<file path="src/rtl/vh_pkg.sv">
// Shared constants and field-layout helpers for the vloghammer result unpacker.
// Field k is 4 + (k mod 3) bits wide and is signed when (k mod 6) >= 3.
package vh_pkg;

    localparam int VH_NFIELDS = 18;
    localparam int VH_YW      = 90;
    localparam int VH_OW      = 8;

    typedef enum logic {
        ST_IDLE = 1'b0,
        ST_EMIT = 1'b1
    } state_t;

    function automatic logic [2:0] vh_fwidth(input logic [4:0] k);
        vh_fwidth = 3'd4 + 3'(k % 5'd3);
    endfunction

    function automatic logic vh_fsigned(input logic [4:0] k);
        vh_fsigned = ((k % 5'd6) >= 5'd3);
    endfunction

endpackage

</file>
<file path="src/rtl/vh_result_unpacker_if.sv">
// Packed-vector input and per-field output handshake bundle of the unpacker.
interface vh_result_unpacker_if;
    import vh_pkg::*;

    logic                in_valid;
    logic                in_ready;
    logic [VH_YW-1:0]    in_y;
    logic                out_valid;
    logic                out_ready;
    logic [4:0]          out_idx;
    logic [VH_OW-1:0]    out_field;
    logic                out_signed;
    logic                out_last;
    logic [VH_OW-1:0]    out_chk;

    modport slave (
        input  in_valid, in_y, out_ready,
        output in_ready, out_valid, out_idx, out_field, out_signed, out_last, out_chk
    );

    modport master (
        output in_valid, in_y, out_ready,
        input  in_ready, out_valid, out_idx, out_field, out_signed, out_last, out_chk
    );

endinterface

</file>
<file path="src/rtl/vh_field_ext.sv">
// Extends the current field, held in the top bits of a 6-bit window, to 8 bits.
module vh_field_ext (
    input  logic [5:0] top6,
    input  logic [2:0] width,
    input  logic       sgn,
    output logic [7:0] field
);

    logic [7:0] raw_s;
    logic [7:0] mask_s;

    // Right-align the field, then fill the bits above it with its sign when signed.
    always_comb begin
        raw_s  = {2'b00, top6} >> (3'd6 - width);
        mask_s = 8'hFF << width;
        if (sgn && top6[5]) begin
            field = raw_s | mask_s;
        end else begin
            field = raw_s;
        end
    end

endmodule

</file>
<file path="src/rtl/vh_result_unpacker.sv">
// Accepts one packed 90-bit result vector and streams its 18 fields out one
// per handshake, extended to 8 bits, with a running XOR checksum on the last.
module vh_result_unpacker
    import vh_pkg::*;
#(
    parameter int NFIELDS = VH_NFIELDS,
    parameter int YW      = VH_YW,
    parameter int OW      = VH_OW
) (
    input  logic                 clk,
    input  logic                 reset,
    vh_result_unpacker_if.slave  bus
);

    state_t          state_q, state_d;
    logic [4:0]      idx_q,   idx_d;
    logic [YW-1:0]   sr_q,    sr_d;
    logic [OW-1:0]   chk_q,   chk_d;

    logic [2:0]      fw_s;
    logic            fsgn_s;
    logic [OW-1:0]   ext_s;
    logic            emit_s;
    logic            last_s;
    logic            out_hs_s;

    assign fw_s     = vh_fwidth(idx_q);
    assign fsgn_s   = vh_fsigned(idx_q);
    assign emit_s   = (state_q == ST_EMIT);
    assign last_s   = emit_s && (idx_q == 5'(NFIELDS - 1));
    assign out_hs_s = emit_s && bus.out_ready;

    vh_field_ext u_ext (
        .top6  (sr_q[YW-1 -: 6]),
        .width (fw_s),
        .sgn   (fsgn_s),
        .field (ext_s)
    );

    // Outputs are decoded straight from registered state; only in_ready and
    // out_chk reach through to out_ready / the live field.
    assign bus.in_ready   = !reset && (!emit_s || (last_s && bus.out_ready));
    assign bus.out_valid  = emit_s;
    assign bus.out_idx    = idx_q;
    assign bus.out_field  = emit_s ? ext_s : {OW{1'b0}};
    assign bus.out_signed = emit_s && fsgn_s;
    assign bus.out_last   = last_s;
    assign bus.out_chk    = last_s ? (chk_q ^ ext_s) : {OW{1'b0}};

    // Next-state logic: load a vector, shift out one field per handshake, and
    // chain the next vector on the final handshake when one is waiting.
    always_comb begin
        state_d = state_q;
        idx_d   = idx_q;
        sr_d    = sr_q;
        chk_d   = chk_q;
        case (state_q)
            ST_IDLE: begin
                if (bus.in_valid) begin
                    sr_d    = bus.in_y;
                    idx_d   = 5'd0;
                    chk_d   = {OW{1'b0}};
                    state_d = ST_EMIT;
                end else begin
                    state_d = ST_IDLE;
                end
            end
            ST_EMIT: begin
                if (out_hs_s) begin
                    chk_d = chk_q ^ ext_s;
                    sr_d  = sr_q << fw_s;
                    if (last_s) begin
                        if (bus.in_valid) begin
                            sr_d    = bus.in_y;
                            idx_d   = 5'd0;
                            chk_d   = {OW{1'b0}};
                            state_d = ST_EMIT;
                        end else begin
                            idx_d   = 5'd0;
                            chk_d   = {OW{1'b0}};
                            state_d = ST_IDLE;
                        end
                    end else begin
                        idx_d = idx_q + 5'd1;
                    end
                end else begin
                    state_d = ST_EMIT;
                end
            end
            default: begin
                state_d = ST_IDLE;
                idx_d   = 5'd0;
                sr_d    = {YW{1'b0}};
                chk_d   = {OW{1'b0}};
            end
        endcase
    end

    // State registers with synchronous active-high reset.
    always_ff @(posedge clk) begin
        if (reset) begin
            state_q <= ST_IDLE;
            idx_q   <= 5'd0;
            sr_q    <= {YW{1'b0}};
            chk_q   <= {OW{1'b0}};
        end else begin
            state_q <= state_d;
            idx_q   <= idx_d;
            sr_q    <= sr_d;
            chk_q   <= chk_d;
        end
    end

endmodule

</file>
<file path="src/flat_wrapper.sv">
// flat-port wrapper written by rule: the top's interface ports become plain ports
module vh_result_unpacker_flat import vh_pkg::*;
#(
    parameter int NFIELDS = VH_NFIELDS,
    parameter int YW      = VH_YW,
    parameter int OW      = VH_OW
)
  (clk, reset, bus_in_valid, bus_in_y, bus_out_ready, bus_in_ready, bus_out_valid, bus_out_idx, bus_out_field, bus_out_signed, bus_out_last, bus_out_chk);
  vh_result_unpacker_if bus_i ();
  input  logic clk;
  input  logic reset;
  input wire logic [$bits(bus_i.in_valid)-1:0] bus_in_valid;
  input wire logic [$bits(bus_i.in_y)-1:0] bus_in_y;
  input wire logic [$bits(bus_i.out_ready)-1:0] bus_out_ready;
  output wire logic [$bits(bus_i.in_ready)-1:0] bus_in_ready;
  output wire logic [$bits(bus_i.out_valid)-1:0] bus_out_valid;
  output wire logic [$bits(bus_i.out_idx)-1:0] bus_out_idx;
  output wire logic [$bits(bus_i.out_field)-1:0] bus_out_field;
  output wire logic [$bits(bus_i.out_signed)-1:0] bus_out_signed;
  output wire logic [$bits(bus_i.out_last)-1:0] bus_out_last;
  output wire logic [$bits(bus_i.out_chk)-1:0] bus_out_chk;
  assign bus_i.in_valid = bus_in_valid;
  assign bus_i.in_y = bus_in_y;
  assign bus_i.out_ready = bus_out_ready;
  assign bus_in_ready = bus_i.in_ready;
  assign bus_out_valid = bus_i.out_valid;
  assign bus_out_idx = bus_i.out_idx;
  assign bus_out_field = bus_i.out_field;
  assign bus_out_signed = bus_i.out_signed;
  assign bus_out_last = bus_i.out_last;
  assign bus_out_chk = bus_i.out_chk;
  vh_result_unpacker #(.NFIELDS(NFIELDS), .YW(YW), .OW(OW)) u_core (.clk(clk), .reset(reset), .bus(bus_i));
endmodule
</file>
<file path="config.mk">
export PLATFORM = ihp-sg13g2
export DESIGN_NAME = vh_result_unpacker_flat
export DESIGN_NICKNAME = d
export VERILOG_FILES = /design/src/rtl/vh_pkg.sv /design/src/rtl/vh_result_unpacker_if.sv /design/src/rtl/vh_field_ext.sv /design/src/rtl/vh_result_unpacker.sv /design/src/flat_wrapper.sv
export SDC_FILE = /design/constraint.sdc
export NUM_CORES = 1
export LEC_CHECK = 0
export ABC_CLOCK_PERIOD_IN_PS = 2200
export BUFFER_PORTS_ARGS = -buffer_cell sg13g2_buf_2
export CORE_MARGIN = 18
export CORE_UTILIZATION = 53
export CTS_CLUSTER_DIAMETER = 200
export DETAILED_ROUTE_END_ITERATION = 6
export PLACE_DENSITY = 0.76
export SYNTH_ARGS = -nofsm -noshare
export SYNTH_HDL_FRONTEND = slang
export SYNTH_HIERARCHICAL = 1
export SYNTH_SLANG_ARGS = --single-unit
</file>
<file path="constraint.sdc">
create_clock -name clk -period 2.2 [get_ports clk]
set_input_delay 0.44 -clock clk [delete_from_list [all_inputs] [get_ports clk]]
set_output_delay 0.44 -clock clk [all_outputs]
set_load 0.01 [all_outputs]
</file>
# Yosys cells after proc, flatten, opt, wreduce, memory -nomap -nowiden

Cells that the tools add are included.

Register bits after elaboration: 104

Add/subtract/negate cells: 3
Order comparisons: 1
Equality and inequality tests: 3
Reductions and logical operators: 10
Shift operators: 3
Div/mod/pow operators: 2
Bitwise logic cells: 3
Multiplexer cells: 20

Operators by type and width:

| kind                                                                   | number |
|---|---|
| 90-bit two-way mux                                                     | 4 |
| 90-bit one-hot mux with 2 select lines                                 | 1 |
| 90-bit by 3-bit << shifter with 90-bit output                          | 1 |
| 8-bit two-way mux                                                      | 6 |
| 8-bit one-hot mux with 2 select lines                                  | 1 |
| 5-bit two-way mux                                                      | 3 |
| 5-bit one-hot mux with 2 select lines                                  | 1 |
| 8-bit OR                                                               | 1 |
| 8-bit by 3-bit << shifter with 8-bit output, first input constant      | 1 |
| 6-bit by 3-bit >> shifter with 8-bit output                            | 1 |
| 8-bit XOR                                                              | 1 |
| 1-bit logical AND                                                      | 6 |
| 5-bit by 1-bit adder with 5-bit output, second input constant          | 1 |
| 5-bit == test, second input constant                                   | 1 |
| 5-bit by 2-bit >= comparator with 1-bit output, second input constant  | 1 |
| 5-bit by 2-bit remainder unit with 5-bit output, second input constant | 1 |
| 5-bit by 3-bit remainder unit with 5-bit output, second input constant | 1 |
| 2-bit != test, second input constant                                   | 2 |
| 3-bit adder, first input constant                                      | 1 |
| 1-bit two-way mux                                                      | 3 |
| 3-bit subtractor, first input constant                                 | 1 |
| 1-bit logical NOT                                                      | 2 |
| 1-bit one-hot mux with 2 select lines                                  | 1 |
| 2-bit AND reduction                                                    | 1 |
| other kinds (2)                                                        | 2 |

# Logic depth before layout (Yosys ltp)

Gate-level depths: netlist (run 1).

Depth in word-level cells: 10
Gate-level depth with buffers: 16
Depth with buffers taken out: 11

# Hierarchy

Netlist (run 1), hierarchy kept.

Modules (own cells, without submodules):

| module             | cells each | seq. area each (µm²) | times used | area each (µm²) |
|---|---|---|---|---|
| vh_result_unpacker | 780        | 5,094.8              | 1          | 12,277.7 |
| vh_field_ext       | 43         | 0.0                  | 1          | 477.0 |

# Worst setup path after synthesis (run 1)

No wires, ideal clock.

Kind: reg2out
Start: reg u_core.idx_q[2], in the netlist u_core/bus.out_idx[2]
End: out bus_out_chk[1]
Path slack: 0.146 ns
Arrival time: 1.614 ns
Required time: 1.760 ns
Cell stages (with the launch flop): 15
Cell sequence: dfrbpq_1 buf_4 nor2b_1 buf_2 a221oi_1 a21o_1 or2_1 buf_2 inv_1 buf_16 mux2_2 a22oi_1 a22oi_1 xnor2_1 nor2_1

Longest elaborated chain between the ends: 8
Elaborated cells on any way between the ends: 14
Classes of those cells: 2 x add/sub; 2 x div; 1 x order compare; 1 x eq/ne; 2 x shift; 2 x mux; 2 x bitwise; 2 x reduce/logical

Ends and longest elaborated chain:

| item                                                | line                      | RTL |
|---|---|---|
| start: declaration                                  | vh_result_unpacker.sv:16  | `logic [4:0] idx_q, idx_d;` |
| start signal: assignment                            | vh_result_unpacker.sv:108 | `idx_q <= idx_d;` |
| 5-bit by 2-bit remainder unit with 5-bit output (*) | vh_pkg.sv:15              | `vh_fwidth = 3'd4 + 3'(k % 5'd3);` |
| 3-bit adder (*)                                     | vh_pkg.sv:15              |  |
| net u_core.fw_s[0]                                  | vh_result_unpacker.sv:20  | `logic [2:0] fw_s;` |
| 3-bit subtractor                                    | vh_field_ext.sv:14        | `raw_s = {2'b00, top6} >> (3'd6 - width);` |
| 6-bit by 3-bit >> shifter with 8-bit output         | vh_field_ext.sv:14        |  |
| 8-bit OR                                            | vh_field_ext.sv:17        | `field = raw_s \| mask_s;` |
| 8-bit two-way mux (*)                               | vh_field_ext.sv:16        | `if (sgn && top6[5]) begin` |
| net u_core.ext_s[1]                                 | vh_result_unpacker.sv:22  | `logic [OW-1:0] ext_s;` |
| 8-bit XOR (*)                                       | vh_result_unpacker.sv:48  | `assign bus.out_chk = last_s ? (chk_q ^ ext_s) : {OW{1'b0}};` |
| 8-bit two-way mux (*)                               | vh_result_unpacker.sv:48  |  |
| end: declaration                                    | flat_wrapper.sv:21        | `output wire logic [$bits(bus_i.out_chk)-1:0] bus_out_chk;` |

Mark *: on every way through the listed nets, which the timed path passes. The rest lies on a longest branch.

# Final worst setup path (run 1)

Start: reg u_core.idx_q[1], in the netlist u_core/bus.out_idx[1]
End: out bus_out_field[3]

Longest elaborated chain between the ends: 7
Elaborated cells on any way between the ends: 11
Classes of those cells: 2 x add/sub; 2 x div; 1 x order compare; 2 x shift; 2 x mux; 1 x bitwise; 1 x reduce/logical

Ends and longest elaborated chain:

| item                                                | line                     | RTL |
|---|---|---|
| 5-bit by 2-bit remainder unit with 5-bit output (*) | vh_pkg.sv:15             |  |
| 3-bit adder (*)                                     | vh_pkg.sv:15             |  |
| net u_core.fw_s[1]                                  | vh_result_unpacker.sv:20 |  |
| 3-bit subtractor                                    | vh_field_ext.sv:14       |  |
| 6-bit by 3-bit >> shifter with 8-bit output         | vh_field_ext.sv:14       |  |
| 8-bit OR                                            | vh_field_ext.sv:17       |  |
| 8-bit two-way mux (*)                               | vh_field_ext.sv:16       |  |
| net u_core.ext_s[3]                                 | vh_result_unpacker.sv:22 |  |
| 8-bit two-way mux (*)                               | vh_result_unpacker.sv:45 | `assign bus.out_field = emit_s ? ext_s : {OW{1'b0}};` |
| end: declaration                                    | flat_wrapper.sv:18       | `output wire logic [$bits(bus_i.out_field)-1:0] bus_out_field;` |

Marked as above.

==> tab_implementation.tex, run 1 <==
\begin{tabular}{lr}
\hline
Metric & Value \\
\hline
\multicolumn{2}{l}{\textbf{Clock network}} \\
\quad Number of levels in the clock H-tree & 4 \\
\quad Clock transition at the register clock pins on the worst setup and hold paths after CTS & 0.03 ns \\
\quad CTS root buf & sg13g2\_buf\_8 \\
\quad Num Clock Sinks & roughly 100 \\
\quad TritonCTS clock tree & done \\
\quad Insertion delay to the later sink of the worst-skew pair & 0.30 ns \\
\quad Number of buffers created by CTS & 17 \\
\quad Clock Path Buffers & 2 \\
\multicolumn{2}{l}{\textbf{Routing}} \\
\quad Routed length on Metal2 & around 15000 um \\
\quad Via-per-instance ratio & 6.00 \\
\quad Remaining routing DRC violations & 0 \\
\quad Routed wirelength normalized by instance count & 24.4 um \\
\quad Violation count after the first detailed-route iteration & 548 \\
\quad Drt pass-1 iters & 5 \\
\quad Sum of Metal3 wire segment lengths after detailed routing & 12000 um \\
\quad DRT Wirelength & about 28000 um \\
\quad Routed vias & 6952 \\
\quad Amount of wire on Metal4 after detailed routing & around 1500 um \\
\quad Number of nets still failing antenna checks after routing & 0 \\
\multicolumn{2}{l}{\textbf{Synthesis}} \\
\quad Average size of a mapped cell & 15.5 um2 \\
\quad Library cell with the largest summed area after synthesis & sg13g2\_dfrbpq\_1 \\
\quad Number of synthesis warnings & 5 \\
\quad Fraction of post-synthesis cell area in the top cell type by area & 0.399 \\
\quad Cell count after synthesis & 823 \\
\quad Yosys cell types & 33 \\
\quad Synth Register Bits & 104 \\
\quad Synthesized cell area & between 0.01 and 0.015 mm2 \\
\quad Area contributors post-synth & sg13g2\_dfrbpq\_1, sg13g2\_mux2\_1, sg13g2\_a221oi\_1, sg13g2\_a21oi\_1, sg13g2\_o21ai\_1 \\
\quad Part of the Yosys area used for sequential elements & 0.399 \\
\multicolumn{2}{l}{\textbf{Die}} \\
\quad Std-Cell Rows & 40 \\
\quad DIE HEIGHT & 191 um \\
\quad Area of the die & about 0.037 mm2 \\
\quad Initial Util & 0.546 \\
\quad Number of top-level pins & between 100 and 150 \\
\quad Die outline width & between 150 and 200 um \\
\quad Core box area & 0.0234 mm2 \\
\quad Tapcell count & 0 \\
\multicolumn{2}{l}{\textbf{Worst setup path}} \\
\quad CP Data Arrival Time & 1.85 ns \\
\quad Critical Path Slowest Stage Cell & sg13g2\_dfrbpq\_2 \\
\quad Sequence of cells on the critical path & buf\_8 -> nor2b\_1 -> mux2\_1 -> a221oi\_1 -> and2\_2 -> inv\_4 -> buf\_8 -> nand3b\_1 -> a21o\_1 -> o21ai\_1 -> buf\_1 -> and2\_1 -> buf\_2 \\
\quad Minimum setup slack among reg-to-reg paths & 0.05 ns \\
\quad Required time of the worst setup path & roughly 1.8 ns \\
\quad Longest individual stage delay on the worst path & 0.22 ns \\
\quad Maximum net fanout on the critical path & 6 \\
\quad Top cell by count, worst path & sg13g2\_buf\_8 \\
\quad Category of the worst setup path launch point & flop \\
\quad Element type at the critical path end & output port \\
\quad Category of the critical setup timing path & reg2out \\
\multicolumn{2}{l}{\textbf{STA}} \\
\quad Number of setup violations in the final report & 11 \\
\quad Minimum clock period after layout & between 2 and 2.5 ns \\
\quad Measured slew at the worst slew-check pin & 0.472 ns \\
\quad Period utilization & 1.04 \\
\quad Post-route worst setup slack & -0.0901 ns \\
\quad Number of max-slew violations in the final report & 0 \\
\quad Final Hold Fails & 0 \\
\quad Headroom to the max-slew limit & 0.812 \\
\quad Setup TNS & -0.571 ns \\
\quad Clock skew & approximately 0.0061 ns \\
\quad Achievable Freq & 437 MHz \\
\quad Number of max-fanout violations in the final report & 1 \\
\quad Setup repair after global routing missed its margin & true \\
\multicolumn{2}{l}{\textbf{Final layout}} \\
\quad \# fillers & 1180 \\
\quad Final Net Count & about 1200 \\
\quad Area growth syn-to-layout & 25.6\% \\
\quad Final design instance area without fill & 0.0160 mm2 \\
\quad Commonest non-fill, non-tap cell in the layout & sg13g2\_buf\_2 \\
\quad Share of layout cells above drive strength 1 & 0.167 \\
\quad Commonest non-fill, non-tap cells in the layout & sg13g2\_buf\_2, sg13g2\_buf\_1, sg13g2\_tiehi, sg13g2\_a21oi\_1, sg13g2\_inv\_1 \\
\quad Post-route insts no fill & 1159 \\
\quad Count of inserted antenna diode cells & 0 \\
\multicolumn{2}{l}{\textbf{Power and ir drop}} \\
\quad Power per standard cell area & between 300 and 400 mW/mm2 \\
\quad IR drop worst, VDD & 3.58 mV \\
\quad Leakage dissipation & 555 nW \\
\multicolumn{2}{l}{\textbf{Place}} \\
\quad Total placed cells including tap cells & 1088 \\
\quad Routability congestion estimate from global placement & 0.507 \\
\quad Number of port buffers & 118 \\
\quad Worst setup timing slack at the placement stage & 0.0965 ns \\
\quad Cell area after placement & about 0.015 mm2 \\
\quad Half-perimeter wire length after detailed placement & 21800 um \\
\multicolumn{2}{l}{\textbf{Global route}} \\
\quad Global-route wire length before repair & approximately 44000 um \\
\quad Pin count of the biggest net entering global routing & 17 \\
\quad Total overflow reported by the global router & 0 \\
\quad Antenna violations before repair & 0 \\
\quad Overall fraction of global-route tracks in use & 0.103 \\
\quad Vias in the first global route & $\sim$7000 \\
\multicolumn{2}{l}{\textbf{Job}} \\
\quad Max-cap violations & 0 \\
\multicolumn{2}{l}{\textbf{Hold path}} \\
\quad Path class of the lowest-slack min-delay path & reg2reg \\
\multicolumn{2}{l}{\textbf{Outcome}} \\
\quad Outcome & finished, violations left \\
\quad Violated checks & max-fanout violations, negative setup slack \\
\hline
\end{tabular}
## cell type report
class	instances	area [um2]	share of cell area
clock buffers	17	749	0.0468
clock inverters	8	43.5	0.00272
inverters	99	555	0.0347
multi-input cells	541	6330	0.395
flip-flops and latches	104	5100	0.319
tie cells	109	791	0.0494
repair buffers	281	2450	0.153
## power by group
group	internal [mW]	switching, mW
clock network	1.10	0.562
logic	0.295	0.409
registers	2.75	0.0355
total	4.15	1.01
## cells by family after synthesis
group / after synthesis / synth area share
buffers and inverters: 177 / 0.107
DFF: 104 / 0.399
other: 1 / 0.000569
xor gates and xnor gates: 21 / 0.0239
AOI/OAI and AO/OA: 314 / 0.265
and+or+nand+nor: 120 / 0.0819
muxes: 86 / 0.123
## per-layer routing
layer   up-vias  GRT usage  part of all wire
Metal1     3585          -                 -
Metal2     3099      0.261              0.52
Metal3      263      0.159              0.42
Metal4        5    0.00466             0.052
Metal5        -          0            0.0011
## cells in the mapped netlist
master and instances:
sg13g2_a21o_1 6, sg13g2_a21oi_1 106, sg13g2_a221oi_1 88, sg13g2_a22oi_1 14, sg13g2_and2_1 19, sg13g2_and3_1 2, sg13g2_and4_1 1, sg13g2_buf_1 35
sg13g2_buf_16 1, sg13g2_buf_2 23, sg13g2_buf_4 15, sg13g2_buf_8 4, sg13g2_dfrbpq_1 104, sg13g2_inv_1 98, sg13g2_inv_4 1, sg13g2_mux2_1 84
sg13g2_mux2_2 2, sg13g2_nand2_1 17, sg13g2_nand2_2 2, sg13g2_nand2b_1 5, sg13g2_nand3_1 5, sg13g2_nand3b_1 5, sg13g2_nand4_1 2, sg13g2_nor2_1 35
sg13g2_nor2b_1 13, sg13g2_nor2b_2 3, sg13g2_nor3_1 3, sg13g2_o21ai_1 100, sg13g2_or2_1 7, sg13g2_or2_2 1, sg13g2_tiehi 1, sg13g2_xnor2_1 12
sg13g2_xor2_1 9
## worst paths after layout
check | start | endpoint | depth (start not counted)
max | u_core/bus.out_idx[1] | bus_out_field[3] | 13
min reg2reg | u_core/sr_q[1] | u_core/sr_q[1] | 2
min | u_core/sr_q[1] | u_core/sr_q[1] | 2
max reg2reg | u_core/bus.out_idx[1] | u_core/chk_q[1] | 21
## state kept, by name, indices dropped and copies added (netlist names)
name	cells
u_core/bus.out_idx	5
u_core/chk_q	8
u_core/bus.out_valid	1
u_core/sr_q	90
## critical path, delay by kind of cell (launching register included)
kind            cells  cell delay (ns)
mux                 1             0.12
simple gates        4             0.44
buf+inv             5             0.41
compound gates      3             0.37
flops               1             0.22
## through the flow
stage | utilization | power [mW] | hold slack [ns]
final | 0.686 | 5.15 | 0.332
after global routing | 0.686 | 5.34 | 0.313
after CTS | 0.680 | 5.16 | 0.319
after detailed placement | 0.630 | 3.47 | 0.327
after global placement | 0.630 | 3.46 | 0.322
after floorplan | - | 3.26 | 0.286
## repair_timing
item	4_1_cts	5_1_grt
pin swaps	15	20
setup buffers	34	15
endpoints found under the setup margin	15	17
hold endpoints to repair	0	0
resized for setup	27	11
hold buffers	0	0
No activity file was read; power rests on OpenSTA's default activity.
==> run 2: changes to the inputs <==
- SETUP_SLACK_MARGIN: not set -> 0.2
==> tab_implementation.tex, run 2 (same netlist as run 1, synthesis figures left out) <==
\begin{tabular}{lr}
\hline
Metric & Value \\
\hline
\multicolumn{2}{l}{\textbf{Clock network}} \\
\quad Hold-fix buffers at CTS & 0 (unchanged) \\
\quad Num Clock Sinks & 104 (unchanged) \\
\quad TritonCTS clock tree & done \\
\quad Number of buffers created by CTS & 17 (unchanged) \\
\quad CTS root buf & sg13g2\_buf\_8 \\
\quad Clock Path Buffers & 2 (unchanged) \\
\quad Clock transition at the register clock pins on the worst setup and hold paths after CTS & 0.03 ns (about the same) \\
\quad Number of levels in the clock H-tree & 4 (unchanged) \\
\quad Insertion delay to the later sink of the worst-skew pair & 0.30 ns (about the same) \\
\multicolumn{2}{l}{\textbf{Place}} \\
\quad Routability congestion estimate from global placement & 0.517 (+1.9\%) \\
\quad Number of port buffers & 118 (unchanged) \\
\quad Worst setup timing slack at the placement stage & 0.127 ns (+0.0309 ns) \\
\quad Half-perimeter wire length after detailed placement & 22700 um (+4.2\%) \\
\multicolumn{2}{l}{\textbf{Die}} \\
\quad DIE HEIGHT & 191 um (unchanged) \\
\quad Initial Util & 0.546 (unchanged) \\
\quad Die outline width & 191 um (unchanged) \\
\quad Tapcell count & 0 (unchanged) \\
\quad Number of top-level pins & 119 (unchanged) \\
\quad Area of the die & 0.0365 mm2 (unchanged) \\
\quad Std-Cell Rows & 40 (unchanged) \\
\quad Core box area & 0.0234 mm2 (unchanged) \\
\multicolumn{2}{l}{\textbf{Final layout}} \\
\quad Number of flip-flops under the largest register name & 90 (unchanged) \\
\quad Final Net Count & 1240 (-0.56\%) \\
\quad Count of inserted antenna diode cells & 0 (unchanged) \\
\quad Commonest non-fill, non-tap cells in the layout & sg13g2\_buf\_2, sg13g2\_buf\_1, sg13g2\_tiehi, sg13g2\_a21oi\_1, sg13g2\_inv\_1 \\
\quad Area growth syn-to-layout & 25.0\% \\
\quad Commonest non-fill, non-tap cell in the layout & sg13g2\_buf\_2 \\
\quad Register bank with the most flops & u\_core/sr\_q \\
\quad Share of layout cells above drive strength 1 & 0.171 (+0.00345) \\
\quad \# fillers & 1231 (+4.3\%) \\
\multicolumn{2}{l}{\textbf{Worst setup path}} \\
\quad Category of the critical setup timing path & reg2out \\
\quad CP Data Arrival Time & 1.88 ns (+0.03 ns) \\
\quad Cell family with most CP delay & simple AND/OR/NAND/NOR gates \\
\quad Category of the worst setup path launch point & flop \\
\quad Element type at the critical path end & output port \\
\quad Maximum net fanout on the critical path & 7 (+1) \\
\quad Minimum setup slack among reg-to-reg paths & 0.30 ns (+0.25 ns) \\
\quad Critical path buffer and inverter count & 4 (-1) \\
\quad Required time of the worst setup path & 1.76 ns (about the same) \\
\quad Longest individual stage delay on the worst path & 0.23 ns (about the same) \\
\quad Sequence of cells on the critical path & buf\_8 -> nor2b\_2 -> mux2\_1 -> a221oi\_1 -> and2\_2 -> inv\_4 -> nor2b\_2 -> buf\_1 -> nand3\_1 -> nand3\_1 -> xnor2\_1 -> nor2\_1 -> buf\_2 \\
\quad Critical Path Slowest Stage Cell & sg13g2\_dfrbpq\_2 \\
\multicolumn{2}{l}{\textbf{Routing}} \\
\quad Routed wirelength normalized by instance count & 24.9 um (+2.0\%) \\
\quad Number of nets still failing antenna checks after routing & 0 (unchanged) \\
\quad Routed length on Metal2 & 15200 um (+2.6\%) \\
\quad DRT Wirelength & 28900 um (+2.0\%) \\
\quad Sum of Metal3 wire segment lengths after detailed routing & 12300 um (+2.9\%) \\
\quad Remaining routing DRC violations & 0 (unchanged) \\
\quad Routed vias & 7058 (+1.5\%) \\
\quad Via-per-instance ratio & 6.09 (+1.5\%) \\
\quad Violation count after the first detailed-route iteration & 487 (-11\%) \\
\quad Drt pass-1 iters & 5 (unchanged) \\
\quad Amount of wire on Metal4 after detailed routing & 1330 um (-9.2\%) \\
\multicolumn{2}{l}{\textbf{Global route}} \\
\quad Pin count of the biggest net entering global routing & 17 (unchanged) \\
\quad Vias in the first global route & 6912 (-1.5\%) \\
\quad Total overflow reported by the global router & 0 (unchanged) \\
\quad Antenna violations before repair & 0 (unchanged) \\
\quad Overall fraction of global-route tracks in use & 0.104 (+0.000295) \\
\quad Global-route wire length before repair & 44300 um (+0.23\%) \\
\multicolumn{2}{l}{\textbf{STA}} \\
\quad Post-route worst setup slack & -0.121 ns (-0.0309 ns) \\
\quad Achievable Freq & 431 MHz (-1.3\%) \\
\quad Clock skew & 0.00472 ns (-0.00142 ns) \\
\quad Number of max-slew violations in the final report & 0 (unchanged) \\
\quad Final Hold Fails & 0 (unchanged) \\
\quad Setup TNS & -1.03 ns (-0.461 ns) \\
\quad Hold\_ws & 0.335 ns (+0.00218 ns) \\
\quad Headroom to the max-slew limit & 0.915 (+0.104) \\
\quad Measured slew at the worst slew-check pin & 0.212 ns (-0.260 ns) \\
\quad Setup repair after global routing missed its margin & true \\
\quad Number of max-fanout violations in the final report & 1 (unchanged) \\
\quad Number of setup violations in the final report & 13 (+2) \\
\quad Minimum clock period after layout & 2.32 ns (+0.0309 ns) \\
\quad Period utilization & 1.06 (+0.0141) \\
\multicolumn{2}{l}{\textbf{Power and ir drop}} \\
\quad Leakage dissipation & 545 nW (-1.7\%) \\
\quad Total Power & 5.19 mW (+0.82\%) \\
\quad Share of total power in sequential cells & 0.537 (-0.004) \\
\quad IR drop worst, VDD & 4.32 mV (+21\%) \\
\quad Power per standard cell area & 326 mW/mm2 (+1.3\%) \\
\quad Total internal power & 4.17 mW (+0.55\%) \\
\quad Comb power frac & 0.133 (-0.004) \\
\quad Clock network fraction of total power & 0.330 (+0.008) \\
\quad Net switching power of the design & 1.02 mW (+1.9\%) \\
\quad Proportion of total power due to net switching & 0.197 (+0.00210) \\
\multicolumn{2}{l}{\textbf{Hold path}} \\
\quad Path class of the lowest-slack min-delay path & in2reg \\
\multicolumn{2}{l}{\textbf{Outcome}} \\
\quad Outcome & finished, violations left \\
\quad Violated checks & max-fanout violations, negative setup slack \\
\multicolumn{2}{l}{\textbf{Job}} \\
\quad Max-cap violations & 0 (unchanged) \\
\hline
\end{tabular}
-- run 2: path summary, 6_finish.rpt --
path,startpoint,endpoint,cells after the start
worst max-delay path,u_core/bus.out_idx[1],bus_out_chk[2],13
worst min register to register,u_core/sr_q[3],u_core/sr_q[3],2
worst max register to register,u_core/bus.out_idx[1],u_core/sr_q[71],10
worst min-delay path,bus_in_y[2],u_core/sr_q[2],3
-- run 2: metal layers --
| metal | share of wire | track usage | vias up |
|---|---|---|---|
| Metal1 | - | - | 3583 |
| Metal4 | 0.046 | 0.000980 | 3 |
| Metal5 | 0.00017 | 0 | - |
| Metal2 | 0.53 | 0.268 | 3223 |
| Metal3 | 0.43 | 0.158 | 249 |
-- run 2: power groups by stage --
stage	sequential, mW	combinational, mW	clock (mW)
finish	2.79	0.690	1.72
global route	2.80	0.763	1.81
CTS	2.79	0.667	1.74
detailed placement	2.81	0.654	0
global placement	2.81	0.645	0
floorplan	2.80	0.467	0
-- run 2: through the flow --
step                      cell area, um2  utilization  std cells
final                              15900        0.682       1159
after global placement             14700        0.628       1088
after global routing               15900        0.682       1159
after CTS                          15700        0.671       1131
after detailed placement           14700        0.628       1088
after floorplan                    13600            -        931
-- run 2: repair_timing --
action,in CTS,in global routing
pin swaps,12,14
setup buffers,11,28
resized for setup,20,22
cloned,0,0
endpoints found under the setup margin,27,79
-- run 2: area by class of cell --
| type | instances | area, um2 | area share |
|---|---|---|---|
| Inverter | 99 | 555 | 0.0348 |
| Clock buffer | 24 | 800 | 0.0502 |
| Timing Repair Buffer | 274 | 2320 | 0.145 |
| Sequential cell | 104 | 5100 | 0.320 |
| Multi-Input combinational cell | 541 | 6330 | 0.397 |
| Tie cell | 109 | 791 | 0.0496 |
| Clock inverter | 8 | 43.5 | 0.00273 |
-- run 2: worst min-delay path, delay by kind of cell --
kind            cells  cell delay, ns
simple gates        1            0.03
buf+inv             1            0.06
compound gates      1            0.07
==> run 3: changes to the inputs <==
- SKIP_CTS_REPAIR_TIMING: not set -> 1
==> tab_implementation.tex, run 3 (same netlist as run 1, synthesis figures left out) <==
\begin{tabular}{lr}
\hline
Metric & Value \\
\hline
\multicolumn{2}{l}{\textbf{Outcome}} \\
\quad Outcome & finished, violations left \\
\quad Violated checks & max-fanout violations, negative setup slack \\
\multicolumn{2}{l}{\textbf{Clock network}} \\
\quad Clock transition at the register clock pins on the worst setup and hold paths after CTS & 0.03 ns (about the same) \\
\quad CTS root buf & sg13g2\_buf\_8 \\
\quad Number of levels in the clock H-tree & 4 (unchanged) \\
\quad Insertion delay to the later sink of the worst-skew pair & 0.30 ns (about the same) \\
\quad Num Clock Sinks & 104 (unchanged) \\
\quad Clock Path Buffers & 2 (unchanged) \\
\quad TritonCTS clock tree & done \\
\quad Number of buffers created by CTS & 17 (unchanged) \\
\multicolumn{2}{l}{\textbf{Worst setup path}} \\
\quad Category of the critical setup timing path & reg2out \\
\quad Maximum net fanout on the critical path & 8 (+1) \\
\quad Element type at the critical path end & output port \\
\quad Required time of the worst setup path & 1.76 ns (about the same) \\
\quad Category of the worst setup path launch point & flop \\
\quad CP Data Arrival Time & 1.92 ns (+0.04 ns) \\
\multicolumn{2}{l}{\textbf{STA}} \\
\quad Number of max-slew violations in the final report & 0 (unchanged) \\
\quad Number of setup violations in the final report & 15 (+2) \\
\quad Setup repair after global routing missed its margin & true \\
\quad Post-route worst setup slack & -0.157 ns (-0.0357 ns) \\
\quad Final Hold Fails & 0 (unchanged) \\
\quad Measured slew at the worst slew-check pin & 0.203 ns (-0.00896 ns) \\
\quad Setup TNS & -1.17 ns (-0.134 ns) \\
\quad Minimum clock period after layout & 2.36 ns (+0.0357 ns) \\
\quad Number of max-fanout violations in the final report & 1 (unchanged) \\
\quad Achievable Freq & 424 MHz (-1.5\%) \\
\quad Headroom to the max-slew limit & 0.919 (+0.00357) \\
\quad Period utilization & 1.07 (+0.0162) \\
\quad Clock skew & 0.00416 ns (-0.000558 ns) \\
\multicolumn{2}{l}{\textbf{Routing}} \\
\quad Via-per-instance ratio & 6.12 (+0.54\%) \\
\quad Drt pass-1 iters & 5 (unchanged) \\
\quad Remaining routing DRC violations & 0 (unchanged) \\
\quad Number of nets still failing antenna checks after routing & 0 (unchanged) \\
\quad Violation count after the first detailed-route iteration & 455 (-6.6\%) \\
\quad DRT Wirelength & 28700 um (-0.73\%) \\
\quad Routed wirelength normalized by instance count & 25.1 um (+0.66\%) \\
\quad Routed vias & 6998 (-0.85\%) \\
\multicolumn{2}{l}{\textbf{Die}} \\
\quad Initial Util & 0.546 (unchanged) \\
\quad Std-Cell Rows & 40 (unchanged) \\
\quad DIE HEIGHT & 191 um (unchanged) \\
\quad Core box area & 0.0234 mm2 (unchanged) \\
\quad Number of top-level pins & 119 (unchanged) \\
\quad Die outline width & 191 um (unchanged) \\
\quad Area of the die & 0.0365 mm2 (unchanged) \\
\quad Tapcell count & 0 (unchanged) \\
\multicolumn{2}{l}{\textbf{Place}} \\
\quad Routability congestion estimate from global placement & 0.517 (unchanged) \\
\quad Worst setup timing slack at the placement stage & 0.127 ns (unchanged) \\
\quad Total placed cells including tap cells & 1088 (unchanged) \\
\quad Half-perimeter wire length after detailed placement & 22700 um (unchanged) \\
\quad Number of port buffers & 118 (unchanged) \\
\multicolumn{2}{l}{\textbf{Power and ir drop}} \\
\quad Net switching power of the design & 1.02 mW (-0.20\%) \\
\quad Clock network fraction of total power & 0.330 (about the same) \\
\quad IR drop worst, VDD & 4.34 mV (+0.40\%) \\
\quad Total Power & 5.19 mW (about the same) \\
\quad Total internal power & 4.17 mW (about the same) \\
\quad Power per standard cell area & 328 mW/mm2 (+0.55\%) \\
\quad Leakage dissipation & 552 nW (+1.4\%) \\
\quad Proportion of total power due to net switching & 0.197 (-0.000251) \\
\quad Share of total power in sequential cells & 0.537 (about the same) \\
\quad Comb power frac & 0.132 (about the same) \\
\multicolumn{2}{l}{\textbf{Final layout}} \\
\quad Register bank with the most flops & u\_core/sr\_q \\
\quad Final Net Count & 1224 (-1.3\%) \\
\quad Count of inserted antenna diode cells & 0 (unchanged) \\
\quad Post-route insts no fill & 1143 (-1.4\%) \\
\quad Commonest non-fill, non-tap cells in the layout & sg13g2\_buf\_2, sg13g2\_buf\_1, sg13g2\_tiehi, sg13g2\_a21oi\_1, sg13g2\_inv\_1 \\
\quad Commonest non-fill, non-tap cell in the layout & sg13g2\_buf\_2 \\
\quad Share of layout cells above drive strength 1 & 0.171 (-0.000233) \\
\quad Area growth syn-to-layout & 24.2\% \\
\quad Number of flip-flops under the largest register name & 90 (unchanged) \\
\multicolumn{2}{l}{\textbf{Global route}} \\
\quad Total overflow reported by the global router & 0 (unchanged) \\
\quad Global-route wire length before repair & 43900 um (-1.0\%) \\
\quad Vias in the first global route & 6862 (-0.72\%) \\
\quad Overall fraction of global-route tracks in use & 0.103 (-0.000994) \\
\quad Antenna violations before repair & 0 (unchanged) \\
\quad Pin count of the biggest net entering global routing & 17 (unchanged) \\
\multicolumn{2}{l}{\textbf{Hold path}} \\
\quad Path class of the lowest-slack min-delay path & in2reg \\
\multicolumn{2}{l}{\textbf{Job}} \\
\quad Max-cap violations & 0 (unchanged) \\
\hline
\end{tabular}
==> run 3: worst max-delay path: stages (launching register included) <==
cell and delay (ns):
sg13g2_dfrbpq_2 0.23, sg13g2_buf_8 0.09, sg13g2_nor2b_2 0.03, sg13g2_mux2_1 0.12, sg13g2_a221oi_1 0.21, sg13g2_and2_2 0.18, sg13g2_inv_4 0.06, sg13g2_buf_8 0.08
sg13g2_nand3b_1 0.12, sg13g2_a21o_1 0.13, sg13g2_o21ai_1 0.08, sg13g2_xnor2_1 0.14, sg13g2_nor2_2 0.05, sg13g2_buf_2 0.09
==> run 3: final timing paths <==
path                         start              end  slack [ns]  cells after the start
max          u_core/bus.out_idx[1]   bus_out_chk[3]       -0.16                     13
min                    bus_in_y[2]   u_core/sr_q[2]        0.33                      3
max reg2reg  u_core/bus.out_idx[1]  u_core/sr_q[71]        0.30                     10
min reg2reg         u_core/sr_q[3]   u_core/sr_q[3]        0.34                      2
==> run 3: power by group through the flow <==
stage | clock [mW] | combinational (mW) | sequential (mW)
2_1_floorplan | 0 | 0.467 | 2.80
3_3_place_gp | 0 | 0.645 | 2.81
3_5_place_dp | 0 | 0.654 | 2.81
4_1_cts | 1.74 | 0.658 | 2.79
5_1_grt | 1.81 | 0.760 | 2.80
6_report | 1.71 | 0.687 | 2.79
==> run 3: stage by stage <==
step / utilization / hold slack, ns / area, um2
floorplan: - / 0.286 / 13600
global placement: 0.628 / 0.330 / 14700
detailed placement: 0.628 / 0.328 / 14700
CTS: 0.664 / 0.313 / 15500
global route: 0.678 / 0.323 / 15800
finish: 0.678 / 0.335 / 15800
==> run 3: layer usage <==
metal   GRT usage  wire (um)  up-vias
Metal3      0.157      12400      214
Metal1          -          -     3550
Metal5          0          5        -
Metal4          0       1140        3
Metal2      0.265      15100     3231
==> run 3: final cells by class <==
| class | instances | area (um2) |
|---|---|---|
| Clock buffer | 24 | 800 |
| Timing Repair Buffer | 258 | 2210 |
| Inverter | 99 | 555 |
| Fill cell | 1224 | 7520 |
| Multi-Input combinational cell | 541 | 6340 |
| Clock inverter | 8 | 43.5 |
| Sequential cell | 104 | 5100 |
| Tie cell | 109 | 791 |
